--- src/rtl/rt_responder.sv ---
// MIL-STD-1553 style remote terminal responder: command decode, receive/transmit data, status reply.
// Optional broadcast reception is enabled by defining RT_BROADCAST_EN.
module rt_responder #(
    parameter int RESP_GAP     = 16,
    parameter int WORD_TIMEOUT = 64
) (
    input  logic        clk_out,
    input  logic        reset_slow,
    input  logic [4:0]  rt_addr,
    input  logic [15:0] rx_dword,
    input  logic        rx_dval,
    input  logic        rx_csw,
    input  logic        rx_dw,
    input  logic        rx_perr,
    input  logic        tx_busy,
    output logic [15:0] tx_dword,
    output logic        tx_csw,
    output logic        tx_dw,
    output logic [9:0]  buf_addr,
    output logic        buf_we,
    output logic [15:0] buf_wdata,
    input  logic [15:0] buf_rdata,
    output logic        msg_done,
    output logic        msg_err
);

    localparam int MAXP = (RESP_GAP > WORD_TIMEOUT) ? RESP_GAP : WORD_TIMEOUT;
    localparam int CW   = $clog2(MAXP + 1);

    typedef enum logic [2:0] {IDLE, RX_DATA, GAP, TX_STAT, TX_DATA, WAIT_TX} state_t;

    state_t        state, state_nxt;
    logic          cmd_tr, cmd_tr_nxt;
    logic [4:0]    cmd_sa, cmd_sa_nxt;
    logic [4:0]    cmd_cnt, cmd_cnt_nxt;
    logic [4:0]    word_idx, word_idx_nxt;
    logic [CW-1:0] cyc_cnt, cyc_cnt_nxt;
    logic [1:0]    tx_phase, tx_phase_nxt;
    logic          busy_seen, busy_seen_nxt;
    logic          data_inflight, data_inflight_nxt;
    logic          bcast_msg, bcast_msg_nxt;
    logic          bcast_flag, bcast_flag_nxt;
    logic [15:0]   tx_hold, tx_hold_nxt;
    logic [15:0]   tx_dword_nxt;
    logic          tx_csw_nxt, tx_dw_nxt;
    logic [9:0]    buf_addr_nxt;
    logic          buf_we_nxt;
    logic [15:0]   buf_wdata_nxt;
    logic          msg_done_nxt, msg_err_nxt;

    logic own_match, bcast_match, cmd_ok, cmd_mode, cur_mode, last_word;

    assign own_match = (rx_dword[15:11] == rt_addr);
`ifdef RT_BROADCAST_EN
    assign bcast_match = (rx_dword[15:11] == 5'd31) && !own_match && !rx_dword[10];
`else
    assign bcast_match = 1'b0;
`endif
    assign cmd_ok    = rx_dval && rx_csw && !rx_perr && (own_match || bcast_match);
    assign cmd_mode  = (rx_dword[9:5] == 5'd0) || (rx_dword[9:5] == 5'd31);
    assign cur_mode  = (cmd_sa == 5'd0) || (cmd_sa == 5'd31);
    // A word count of 0 encodes 32, so the 5-bit subtraction wraps to 31 as intended.
    assign last_word = (word_idx == (cmd_cnt - 5'd1));

    always_ff @(posedge clk_out or posedge reset_slow) begin
        if (reset_slow) begin
            state         <= IDLE;
            cmd_tr        <= 1'b0;
            cmd_sa        <= '0;
            cmd_cnt       <= '0;
            word_idx      <= '0;
            cyc_cnt       <= '0;
            tx_phase      <= '0;
            busy_seen     <= 1'b0;
            data_inflight <= 1'b0;
            bcast_msg     <= 1'b0;
            bcast_flag    <= 1'b0;
            tx_hold       <= '0;
            tx_dword      <= '0;
            tx_csw        <= 1'b0;
            tx_dw         <= 1'b0;
            buf_addr      <= '0;
            buf_we        <= 1'b0;
            buf_wdata     <= '0;
            msg_done      <= 1'b0;
            msg_err       <= 1'b0;
        end else begin
            state         <= state_nxt;
            cmd_tr        <= cmd_tr_nxt;
            cmd_sa        <= cmd_sa_nxt;
            cmd_cnt       <= cmd_cnt_nxt;
            word_idx      <= word_idx_nxt;
            cyc_cnt       <= cyc_cnt_nxt;
            tx_phase      <= tx_phase_nxt;
            busy_seen     <= busy_seen_nxt;
            data_inflight <= data_inflight_nxt;
            bcast_msg     <= bcast_msg_nxt;
            bcast_flag    <= bcast_flag_nxt;
            tx_hold       <= tx_hold_nxt;
            tx_dword      <= tx_dword_nxt;
            tx_csw        <= tx_csw_nxt;
            tx_dw         <= tx_dw_nxt;
            buf_addr      <= buf_addr_nxt;
            buf_we        <= buf_we_nxt;
            buf_wdata     <= buf_wdata_nxt;
            msg_done      <= msg_done_nxt;
            msg_err       <= msg_err_nxt;
        end
    end

    always_comb begin
        state_nxt         = state;
        cmd_tr_nxt        = cmd_tr;
        cmd_sa_nxt        = cmd_sa;
        cmd_cnt_nxt       = cmd_cnt;
        word_idx_nxt      = word_idx;
        cyc_cnt_nxt       = cyc_cnt;
        tx_phase_nxt      = tx_phase;
        busy_seen_nxt     = busy_seen;
        data_inflight_nxt = data_inflight;
        bcast_msg_nxt     = bcast_msg;
        bcast_flag_nxt    = bcast_flag;
        tx_hold_nxt       = tx_hold;
        tx_dword_nxt      = tx_dword;
        tx_csw_nxt        = 1'b0;
        tx_dw_nxt         = 1'b0;
        buf_addr_nxt      = buf_addr;
        buf_we_nxt        = 1'b0;
        buf_wdata_nxt     = buf_wdata;
        msg_done_nxt      = 1'b0;
        msg_err_nxt       = msg_err;

        // A valid command is accepted in every state; outside IDLE it supersedes the current message.
        if (cmd_ok) begin
            cmd_tr_nxt        = rx_dword[10];
            cmd_sa_nxt        = rx_dword[9:5];
            cmd_cnt_nxt       = rx_dword[4:0];
            word_idx_nxt      = '0;
            cyc_cnt_nxt       = '0;
            tx_phase_nxt      = '0;
            busy_seen_nxt     = 1'b0;
            data_inflight_nxt = 1'b0;
            msg_err_nxt       = 1'b0;
            bcast_msg_nxt     = bcast_match;
            if (bcast_match && cmd_mode) begin
                bcast_flag_nxt = 1'b1;
                msg_done_nxt   = 1'b1;
                state_nxt      = IDLE;
            end else if (!rx_dword[10] && !cmd_mode) begin
                state_nxt = RX_DATA;
            end else begin
                state_nxt = GAP;
            end
        end else begin
            case (state)
                IDLE: begin
                end
                RX_DATA: begin
                    if (rx_dval && rx_dw && !rx_perr) begin
                        buf_we_nxt    = 1'b1;
                        buf_addr_nxt  = {cmd_sa, word_idx};
                        buf_wdata_nxt = rx_dword;
                        word_idx_nxt  = word_idx + 5'd1;
                        cyc_cnt_nxt   = '0;
                        if (last_word) begin
                            if (bcast_msg) begin
                                bcast_flag_nxt = 1'b1;
                                msg_done_nxt   = 1'b1;
                                state_nxt      = IDLE;
                            end else begin
                                state_nxt = GAP;
                            end
                        end
                    end else if ((rx_dval && (rx_perr || rx_csw)) ||
                                 (cyc_cnt == CW'(WORD_TIMEOUT))) begin
                        msg_err_nxt  = 1'b1;
                        msg_done_nxt = 1'b1;
                        state_nxt    = IDLE;
                    end else begin
                        cyc_cnt_nxt = cyc_cnt + CW'(1);
                    end
                end
                GAP: begin
                    if (cyc_cnt == CW'(RESP_GAP - 1)) begin
                        cyc_cnt_nxt = '0;
                        state_nxt   = TX_STAT;
                    end else begin
                        cyc_cnt_nxt = cyc_cnt + CW'(1);
                    end
                end
                TX_STAT: begin
                    if (!tx_busy) begin
                        tx_dword_nxt      = {rt_addr, msg_err, 5'b0, bcast_flag, 4'b0};
                        tx_csw_nxt        = 1'b1;
                        bcast_flag_nxt    = 1'b0;
                        busy_seen_nxt     = 1'b0;
                        data_inflight_nxt = 1'b0;
                        state_nxt         = WAIT_TX;
                    end
                end
                TX_DATA: begin
                    // Phases: present address, let the buffer respond, capture, then send.
                    case (tx_phase)
                        2'd0: begin
                            buf_addr_nxt = {cmd_sa, word_idx};
                            tx_phase_nxt = 2'd1;
                        end
                        2'd1: tx_phase_nxt = 2'd2;
                        2'd2: begin
                            tx_hold_nxt  = buf_rdata;
                            tx_phase_nxt = 2'd3;
                        end
                        default: begin
                            if (!tx_busy) begin
                                tx_dword_nxt      = tx_hold;
                                tx_dw_nxt         = 1'b1;
                                busy_seen_nxt     = 1'b0;
                                data_inflight_nxt = 1'b1;
                                state_nxt         = WAIT_TX;
                            end
                        end
                    endcase
                end
                WAIT_TX: begin
                    if (!busy_seen) begin
                        if (tx_busy) begin
                            busy_seen_nxt = 1'b1;
                        end
                    end else if (!tx_busy) begin
                        busy_seen_nxt = 1'b0;
                        if (data_inflight && !last_word) begin
                            word_idx_nxt = word_idx + 5'd1;
                            tx_phase_nxt = 2'd0;
                            state_nxt    = TX_DATA;
                        end else if (!data_inflight && cmd_tr && !cur_mode) begin
                            word_idx_nxt = '0;
                            tx_phase_nxt = 2'd0;
                            state_nxt    = TX_DATA;
                        end else begin
                            msg_done_nxt = 1'b1;
                            state_nxt    = IDLE;
                        end
                    end
                end
                default: state_nxt = IDLE;
            endcase
        end
    end

endmodule

--- config.mk ---
export PLATFORM = asap7
export DESIGN_NAME = rt_responder
export DESIGN_NICKNAME = d
export VERILOG_FILES = /design/src/rtl/rt_responder.sv
export SDC_FILE = /design/constraint.sdc
export NUM_CORES = 1
export LEC_CHECK = 0
export ABC_AREA = 1
export BUFFER_PORTS_ARGS = -buffer_cell BUFx2_ASAP7_75t_R
export CAP_MARGIN = 20
export CORE_AREA = 1.2 1.2 13.6 13.8
export CORNER = BC
export DETAILED_ROUTE_END_ITERATION = 7
export DIE_AREA = 0 0 14.8 15
export PLACE_DENSITY_LB_ADDON = 0.3
export SYNTH_ARGS = -nofsm -noshare
export SYNTH_HDL_FRONTEND = slang
export SYNTH_SLANG_ARGS = --single-unit
--- constraint.sdc ---
# times in ps, capacitances in fF
create_clock -name clk_out -period 290 [get_ports clk_out]
set_input_delay 14.5 -clock clk_out [delete_from_list [all_inputs] [get_ports clk_out]]
set_output_delay 14.5 -clock clk_out [all_outputs]
set_load 0.5 [all_outputs]
; Yosys cells after proc, flatten, opt, wreduce, memory -nomap -nowiden
; Cells that the tools add are included.
[totals]
register_bits = 94
in_bits = 44
output_inout_bits = 47
wordCells = 176
[op_classes]
addsub = 3
n_eq_ne = 33
n_mux = 72
bitwise_logic = 2
reduce_logical = 47
[op_table]
columns = op, count
row1 = $mux W16, 3
row2 = $mux W3, 11
row3 = $pmux W16 S2, 1
row4 = $mux W1, 30
row5 = $mux W5, 6
row6 = $mux W7, 4
row7 = $ne A3 B3 Y1 const B, 7
row8 = $mux W10, 2
row9 = $pmux W10 S2, 1
row10 = $pmux W3 S6, 1
row11 = $ne A2 B2 Y1 const B, 8
row12 = $ne A4 B4 Y1 const B, 4
row13 = $reduce_and A5 Y1, 3
row14 = $pmux W7 S2, 1
row15 = $mux W2, 6
row16 = $reduce_bool A3 Y1, 4
row17 = $eq A5 B5 Y1, 2
row18 = $eq A5 B5 Y1 const B, 2
row19 = $logic_and A1 B1 Y1, 10
row20 = $logic_not A5 Y1, 2
row21 = $pmux W5 S2, 1
row22 = $reduce_bool A2 Y1, 5
row23 = $reduce_and A3 Y1, 3
row24 = $reduce_and A4 Y1, 2
row25 = 25 further kinds, 38

; Depth between registers and ports, before layout
; Gate-level depths: netlist of the first run.
[depth]
depth_word = 10
mapped_depth = 11
depth_no_buf = 11

; Least setup slack after synthesis of the first run
; No wires, ideal clock.
[synth_path]
kind = register to register
start = reg word_idx[0]
end = reg word_idx[0]
setup_time_ps = 14.9
arrival_time_ps = 209.2
t_required_ps = 275.1
slack_ps = 65.9
stages_incl_launch_ff = 11
period_less_slack_ps = 224.1
path_cell_list = DFFASRHQNx1 -> INVx2 -> AND2x2 -> NAND2x1 -> NAND2x1 -> OAI21x1 -> OAI21x1 -> NAND2x2 -> OAI21x1 -> NOR2x1 -> NOR2x1
[synth_between]
elab_chain_cells = 8
elab_cells_between_ends = 12
classes_between = add/sub: 1 / eq/ne: 2 / mux: 6 / reduce/logical: 3
[synth_lines]
columns = item, line_no
row1 = "start, declared", 36  ; logic [4:0] word_idx, word_idx_nxt;
row2 = "start signal, assigned", 92  ; word_idx <= word_idx_nxt;
row3 = branches (longest 8 deep; another with $add A5 B1 Y5), --
; Several ways; the timed one is not identified. The select of a mux whose other input is x is not followed.
; A chain may end at the register's enable or synchronous reset.

; Final worst setup path of the first run
[layout_path]
start = reg state[2]
end = reg tx_hold[12]
[layout_between]
elab_chain_cells = 2
[layout_lines]
columns = item, line_no
row1 = "start, declared", 32  ; state_t state, state_nxt;
row2 = "start signal, assigned", 88  ; state <= state_nxt;
row3 = $eq A3 B3 Y1, 155  ; case (state)
row4 = $reduce_and A3 Y1 (no line), --
row5 = "end signal, assigned", 99  ; tx_hold <= tx_hold_nxt;
row6 = "end, declared", 43  ; logic [15:0] tx_hold, tx_hold_nxt;
; No other way between the ends.

==> flow_metrics.env, run 1 <==
export IMPL_critical_path_endpoint_type="flip-flop"
export IMPL_post_cts_setup_buffers=0
export IMPL_grt_usage_pct=8.85
export IMPL_grt_ovfl_total=0
export IMPL_grt_pass1_vias=5472
export IMPL_max_freq_mhz=3840
export IMPL_netlist_area_sq_um=77.7
export IMPL_fin_crit_ps=261
export IMPL_synth_distinct_cells=35
export IMPL_setup_viol=0
export IMPL_io_buffers=90
export IMPL_final_util_pct=63.9
export IMPL_grt_busiest_layer="M2"
export IMPL_required_ps=326
export IMPL_numCtsBuffers=9
export IMPL_cts_max_path_buffers=2
export IMPL_cts_resized=0
export IMPL_final_nets=867
export IMPL_synth_comb_area_leader="simple AND/OR/NAND/NOR gates"
export IMPL_drt_iter0_drc=95
export IMPL_coreArea_sq_um=153
export IMPL_dieWidth_um=14.8
export IMPL_syn_inst=557
export IMPL_synth_area_leader_cell="DFFASRHQNx1"
export IMPL_yosys_warnings=1
export IMPL_cts_root_buf="BUFx4"
export IMPL_path_class="flip-flop to flip-flop"
export IMPL_cp_arrival_ps=297
export IMPL_final_cell_count_no_fill=920
export IMPL_wl_per_cell_um=1.67
export IMPL_die_h_um=15
export IMPL_cts_hold_buf=74
export IMPL_htree_levels=3
export IMPL_cts_sinks=93
export IMPL_crit_fanout=32
export IMPL_fin_skew_ps=3.79
export IMPL_status="finished, final reports clean"
export IMPL_insertedDiodeCount=0
export IMPL_grt_max_degree=39
export IMPL_holdCritPathClass="input pin to flip-flop"
export IMPL_hold_viol=0
export IMPL_gp_congestion=0.584
export IMPL_final_cell_area_sq_um=97.8
export IMPL_finalPower_mw=0.984
export IMPL_rsz0062_at_grt="no"
export IMPL_dieArea_sq_um=222
export IMPL_synth_top_area_share_pct=45.4
export IMPL_placed_area_sq_um=89.9
export IMPL_worstMarginPinSlew_ps=98.3
export IMPL_clkLatencyLatePin_ps=49
export IMPL_synth_simple_area_share_pct=23.7
export IMPL_dp_cells=819
export IMPL_via_count=5680
export IMPL_synth_area_top_cells="DFFASRHQNx1 45%, NOR2x1 7.4%, AO21x1 6.0%"
export IMPL_max_slew_margin_rel_pct=69.3
export IMPL_peakVddDrop_mv=2.82
export IMPL_synth_compound_area_share_pct=19.0
export IMPL_use_m4_pct=2.55
export IMPL_vias_per_cell=6.17
export IMPL_synth_adder_area_share_pct=0
export IMPL_m3_usage_pct=17.5
export IMPL_cap_violations=0
export IMPL_power_density_nw_per_um2=10100
export IMPL_firstDrtPassIters=4
export IMPL_post_route_period_util_pct=89.8
export IMPL_initial_core_util_pct=50.8
export IMPL_tritoncts="built"
export IMPL_yosysSeqAreaShare_pct=45.4
export IMPL_fin_setup_tns_ps=0
export IMPL_fill_cells=808
export IMPL_clk_pin_slew_worst_paths_ps=20
export IMPL_synth_seq_cells=93
export IMPL_io_pins=91
export IMPL_startpoint_type="flip-flop"
export IMPL_drc_errors=0
export IMPL_totalWireLength_um=1530
export IMPL_avgSynthCellArea_sq_um=0.140
export IMPL_synth_xor_xnor_area_share_pct=3.96
export IMPL_grt_pass1_wl_um=2540
export IMPL_drive_gt1_share_pct=33.6
export IMPL_area_delta_synth_final_pct=25.8
export IMPL_hpwl_um=1150
export IMPL_rows=46
export IMPL_p_leak_nw=51.5
export IMPL_grt_m2_usage_pct=20.1
export IMPL_drtAntennaViolNets=0
export IMPL_slew_viol_final=0
## routing by layer
layer / vias up / wire (um)
M3: 333 / 763
M1: 2203 / -
M7: - / 0
M2: 3075 / 570
M5: 0 / 60
M6: 0 / 0
M4: 69 / 139
## metrics by stage
stage	worst slack, ps	hold WS [ps]
floorplan	65.9	17.4
global placement	51.7	30.7
detailed placement	47.3	31.0
CTS	37.4	0.0235
global route	27.5	0.0173
finish	29.5	2.06
## registers in the layout, indices dropped and copies added, names as in the netlist
signal,flops
cyc_cnt,7
cmd_tr,1
cmd_sa,5
tx_hold,16
msg_err,1
buf_wdata,16
tx_dword,16
tx_csw,1
state,3
word_idx,5
busy_seen,1
tx_phase,2
data_inflight,1
buf_we,1
msg_done,1
buf_addr,10
cmd_cnt,5
tx_dw,1
## logic make-up after synthesis
group | after synthesis
AND/OR/NAND/NOR | 188
AO/OA/AOI/OAI | 141
buffers and inverters | 115
flip-flops | 93
other | 1
XOR/XNOR | 19
## final timing paths
path | cells past startpoint | from | endpoint | slack [ps]
max | 8 | state[2] | tx_hold[12] | 29
min | 4 | rx_dword[1] | cmd_cnt[1] | 2
max reg2reg | 8 | state[2] | tx_hold[12] | 29
min reg2reg | 1 | msg_err | msg_err | 41
max in group asynchronous | 5 | reset_slow | tx_hold[0] | 207
min in group asynchronous | 4 | reset_slow | tx_dword[5] | 3
## critical path, stage by stage, from the launching register on
cell,delay (ps)
DFFASRHQNx1,58
INVx2,18
AND3x2,30
INVx1,16
OR4x1,30
BUFx3,32
NAND2x1,18
OA21x2,18
BUFx2,13
## power by group
part | internal [mW] | total (mW) | leakage [nW] | switching (mW)
registers | 0.367 | 0.413 | 10.1 | 0.0461
logic | 0.143 | 0.290 | 40.2 | 0.147
clock network | 0.120 | 0.281 | 1.24 | 0.161
## layout make-up
cell class	instances	area [sq um]	area share (%)
Clock inverter	3	0.233	0.239
Timing Repair Buffer	184	13.5	13.9
Tap cell	92	2.68	2.74
Tie cell	93	4.07	4.16
Clock buffer	13	1.41	1.45
Sequential cell	93	35.3	36.1
Multi-Input combinational cell	348	36.3	37.1
Inverter	94	4.30	4.40
## layout by cell type, fill, tap and decap left out, types with 3 or more instances in the layout
cell type	synthesis	final
BUFx2	11	177
DFFASRHQNx1	93	93
TIEHIx1	1	93
INVx1	85	84
NOR2x1	66	66
AO21x1	53	53
NAND2x1	48	48
AND3x1	30	30
OAI21x1	29	29
OA21x2	24	24
AOI21x1	22	22
XOR2x2	11	11
AND2x2	10	10
AO22x1	10	10
NAND3x1	9	9
BUFx4	0	9
BUFx3	7	9
NAND2x2	7	7
INVx2	6	7
XNOR2x2	6	6
INVx3	3	5
NOR2x2	5	5
OR3x1	3	3
## synthesized netlist by cell type, drive strengths merged
cell type,instances
XNOR2,7
OR2,1
NAND2,55
OA211,1
AOI21,22
NOR2,71
NOR3,2
AO221,1
OA21,24
AND2,10
NAND3,11
OAI21,29
OR4,1
OR5,1
AO22,10
BUF,21
AND4,2
TIEHI,1
OR3,3
OAI22,1
DFFASRHQN,93
AND3,31
XOR2,12
AO21,53
INV,94
(Power assumes the default switching activity.)
==> run 2: changes to the inputs <==
--- a/config.mk
+++ b/config.mk
@@ -13,6 +13,7 @@
 export DETAILED_ROUTE_END_ITERATION = 7
 export DIE_AREA = 0 0 14.8 15
 export PLACE_DENSITY_LB_ADDON = 0.3
+export REMOVE_ABC_BUFFERS = 1
 export SYNTH_ARGS = -nofsm -noshare
 export SYNTH_HDL_FRONTEND = slang
 export SYNTH_SLANG_ARGS = --single-unit
==> flow_metrics.env, run 2 (synthesis results as in run 1) <==
export IMPL_status="finished, violations left"
export IMPL_violations="negative hold slack"
export IMPL_p_leak_nw=52.1
export IMPL_cts_resized=0
export IMPL_clk_pin_slew_worst_paths_ps=22
export IMPL_top_regs="buf_wdata x16, tx_dword x16, tx_hold x16"
export IMPL_dieWidth_um=14.8
export IMPL_routedLengthm2_um=575
export IMPL_die_h_um=15
export IMPL_area_delta_synth_final_pct=27.1
export IMPL_hpwl_um=1160
export IMPL_coreArea_sq_um=153
export IMPL_top_layer="M5"
export IMPL_rows=46
export IMPL_fin_setup_tns_ps=0
export IMPL_startpoint_type="flip-flop"
export IMPL_crit_fanout=8
export IMPL_dr_wl_m4_um=162
export IMPL_wl_per_cell_um=1.74
export IMPL_drt_iter0_drc=199
export IMPL_max_freq_mhz=3870
export IMPL_placed_area_sq_um=89.9
export IMPL_grt_pass1_vias=5534
export IMPL_final_nets=872
export IMPL_post_route_period_util_pct=89.2
export IMPL_io_pins=91
export IMPL_cp_arrival_ps=295
export IMPL_dp_cells=818
export IMPL_grt_ovfl_total=0
export IMPL_cts_root_buf="BUFx4"
export IMPL_required_ps=326
export IMPL_drc_errors=0
export IMPL_final_cell_area_sq_um=98.7
export IMPL_cts_sinks=93
export IMPL_setup_viol=0
export IMPL_insertedDiodeCount=0
export IMPL_vias_per_cell=6.26
export IMPL_peakVddDrop_mv=3.51
export IMPL_via_count=5791
export IMPL_final_common_cell="BUFx2"
export IMPL_holdWs_ps=-0.275
export IMPL_io_buffers=90
export IMPL_pre_cts_ws_ps=38.7
export IMPL_final_util_pct=64.6
export IMPL_rsz0062_at_grt="no"
export IMPL_drive_gt1_share_pct=34.0
export IMPL_max_slew_margin_rel_pct=57.4
export IMPL_path_class="flip-flop to flip-flop"
export IMPL_reg2reg_slack_ps=31
export IMPL_holdCritPathClass="input pin to asynchronous set/reset pin"
export IMPL_final_cell_mix="181 x BUFx2, 93 x DFFASRHQNx1, 93 x TIEHIx1"
export IMPL_numCtsBuffers=9
export IMPL_grt_pass1_wl_um=2610
export IMPL_grt_max_degree=68
export IMPL_drtAntennaViolNets=0
export IMPL_route_m3_wl_um=817
export IMPL_hold_viol=1
export IMPL_initial_core_util_pct=50.8
export IMPL_post_cts_setup_buffers=0
export IMPL_tritoncts="built"
export IMPL_power_density_nw_per_um2=10200
export IMPL_fill_cells=753
export IMPL_worstMarginPinSlew_ps=136
export IMPL_firstDrtPassIters=4
export IMPL_gp_congestion=0.591
export IMPL_fin_ws_ps=31.5
export IMPL_dieArea_sq_um=222
export IMPL_cts_max_path_buffers=2
export IMPL_htree_levels=3
export IMPL_cap_violations=0
export IMPL_grt_usage_pct=9.08
export IMPL_fin_crit_ps=259
export IMPL_slew_viol_final=0
export IMPL_totalWireLength_um=1610
export IMPL_clkLatencyLatePin_ps=50
export IMPL_final_cell_count_no_fill=925
export IMPL_fin_skew_ps=3.62
export IMPL_critical_path_endpoint_type="flip-flop"
export IMPL_finalPower_mw=1.01
## run 2: cell types whose count changed in the layout (fill, tap and decap cells not counted)
cell	change
BUFx3	-2
BUFx2	+4
BUFx8	-2
BUFx6f	+1
INVx4	+1
INVx3	-2
INVx5	+2
CKINVDCx5p33	+1
BUFx12	+1
CKINVDCx6p67	+1
## run 2: what timing repair did
action	in CTS	in global routing
endpoints found under the setup margin	0	0
hold buffers	87	4
hold endpoints to repair	74	4
## run 2: layout make-up
class	count	area (sq um)	area share, %
repair buffers	189	14.0	14.1
inverters	94	4.30	4.36
tie cells	93	4.07	4.12
clock buffers	10	1.15	1.17
flip-flops and latches	93	35.3	35.7
clock inverters	6	1.05	1.06
multi-input cells	348	36.3	36.7
well taps	92	2.68	2.72
## run 2: path summary, 6_finish.rpt
check / startpoint / cells after the start / end
setup reg to reg: cmd_cnt[1] / 9 / word_idx[3]
max in group asynchronous: reset_slow / 5 / state[2]
min in group clk_out: rt_addr[1] / 4 / tx_dword[12]
hold / removal: reset_slow / 4 / buf_addr[8]
hold reg to reg: msg_err / 1 / msg_err
setup / recovery: cmd_cnt[1] / 9 / word_idx[3]
## run 2: report_power, final
part	internal (mW)	switching, mW
Sequential	0.367	0.0450
Combinational	0.148	0.149
Clock	0.116	0.186
Total	0.630	0.380
## run 2: critical path: stages (launching register included)
cell and delay, ps:
DFFASRHQNx1 71, NAND3x1 32, OAI21x1 11, NAND2x1 10, NAND2x1 11, OAI21x1 40
NAND2x2 13, OAI21x1 26, NOR2x1 15, NOR2x1 10
## run 2: metal layers
metal / vias up / GRT usage, %
M1: 2213 / -
M2: 3170 / 20.1
M3: 352 / 18.7
M4: 56 / 2.69
M5: 0 / 2.83
M6: 0 / 0
M7: - / 0
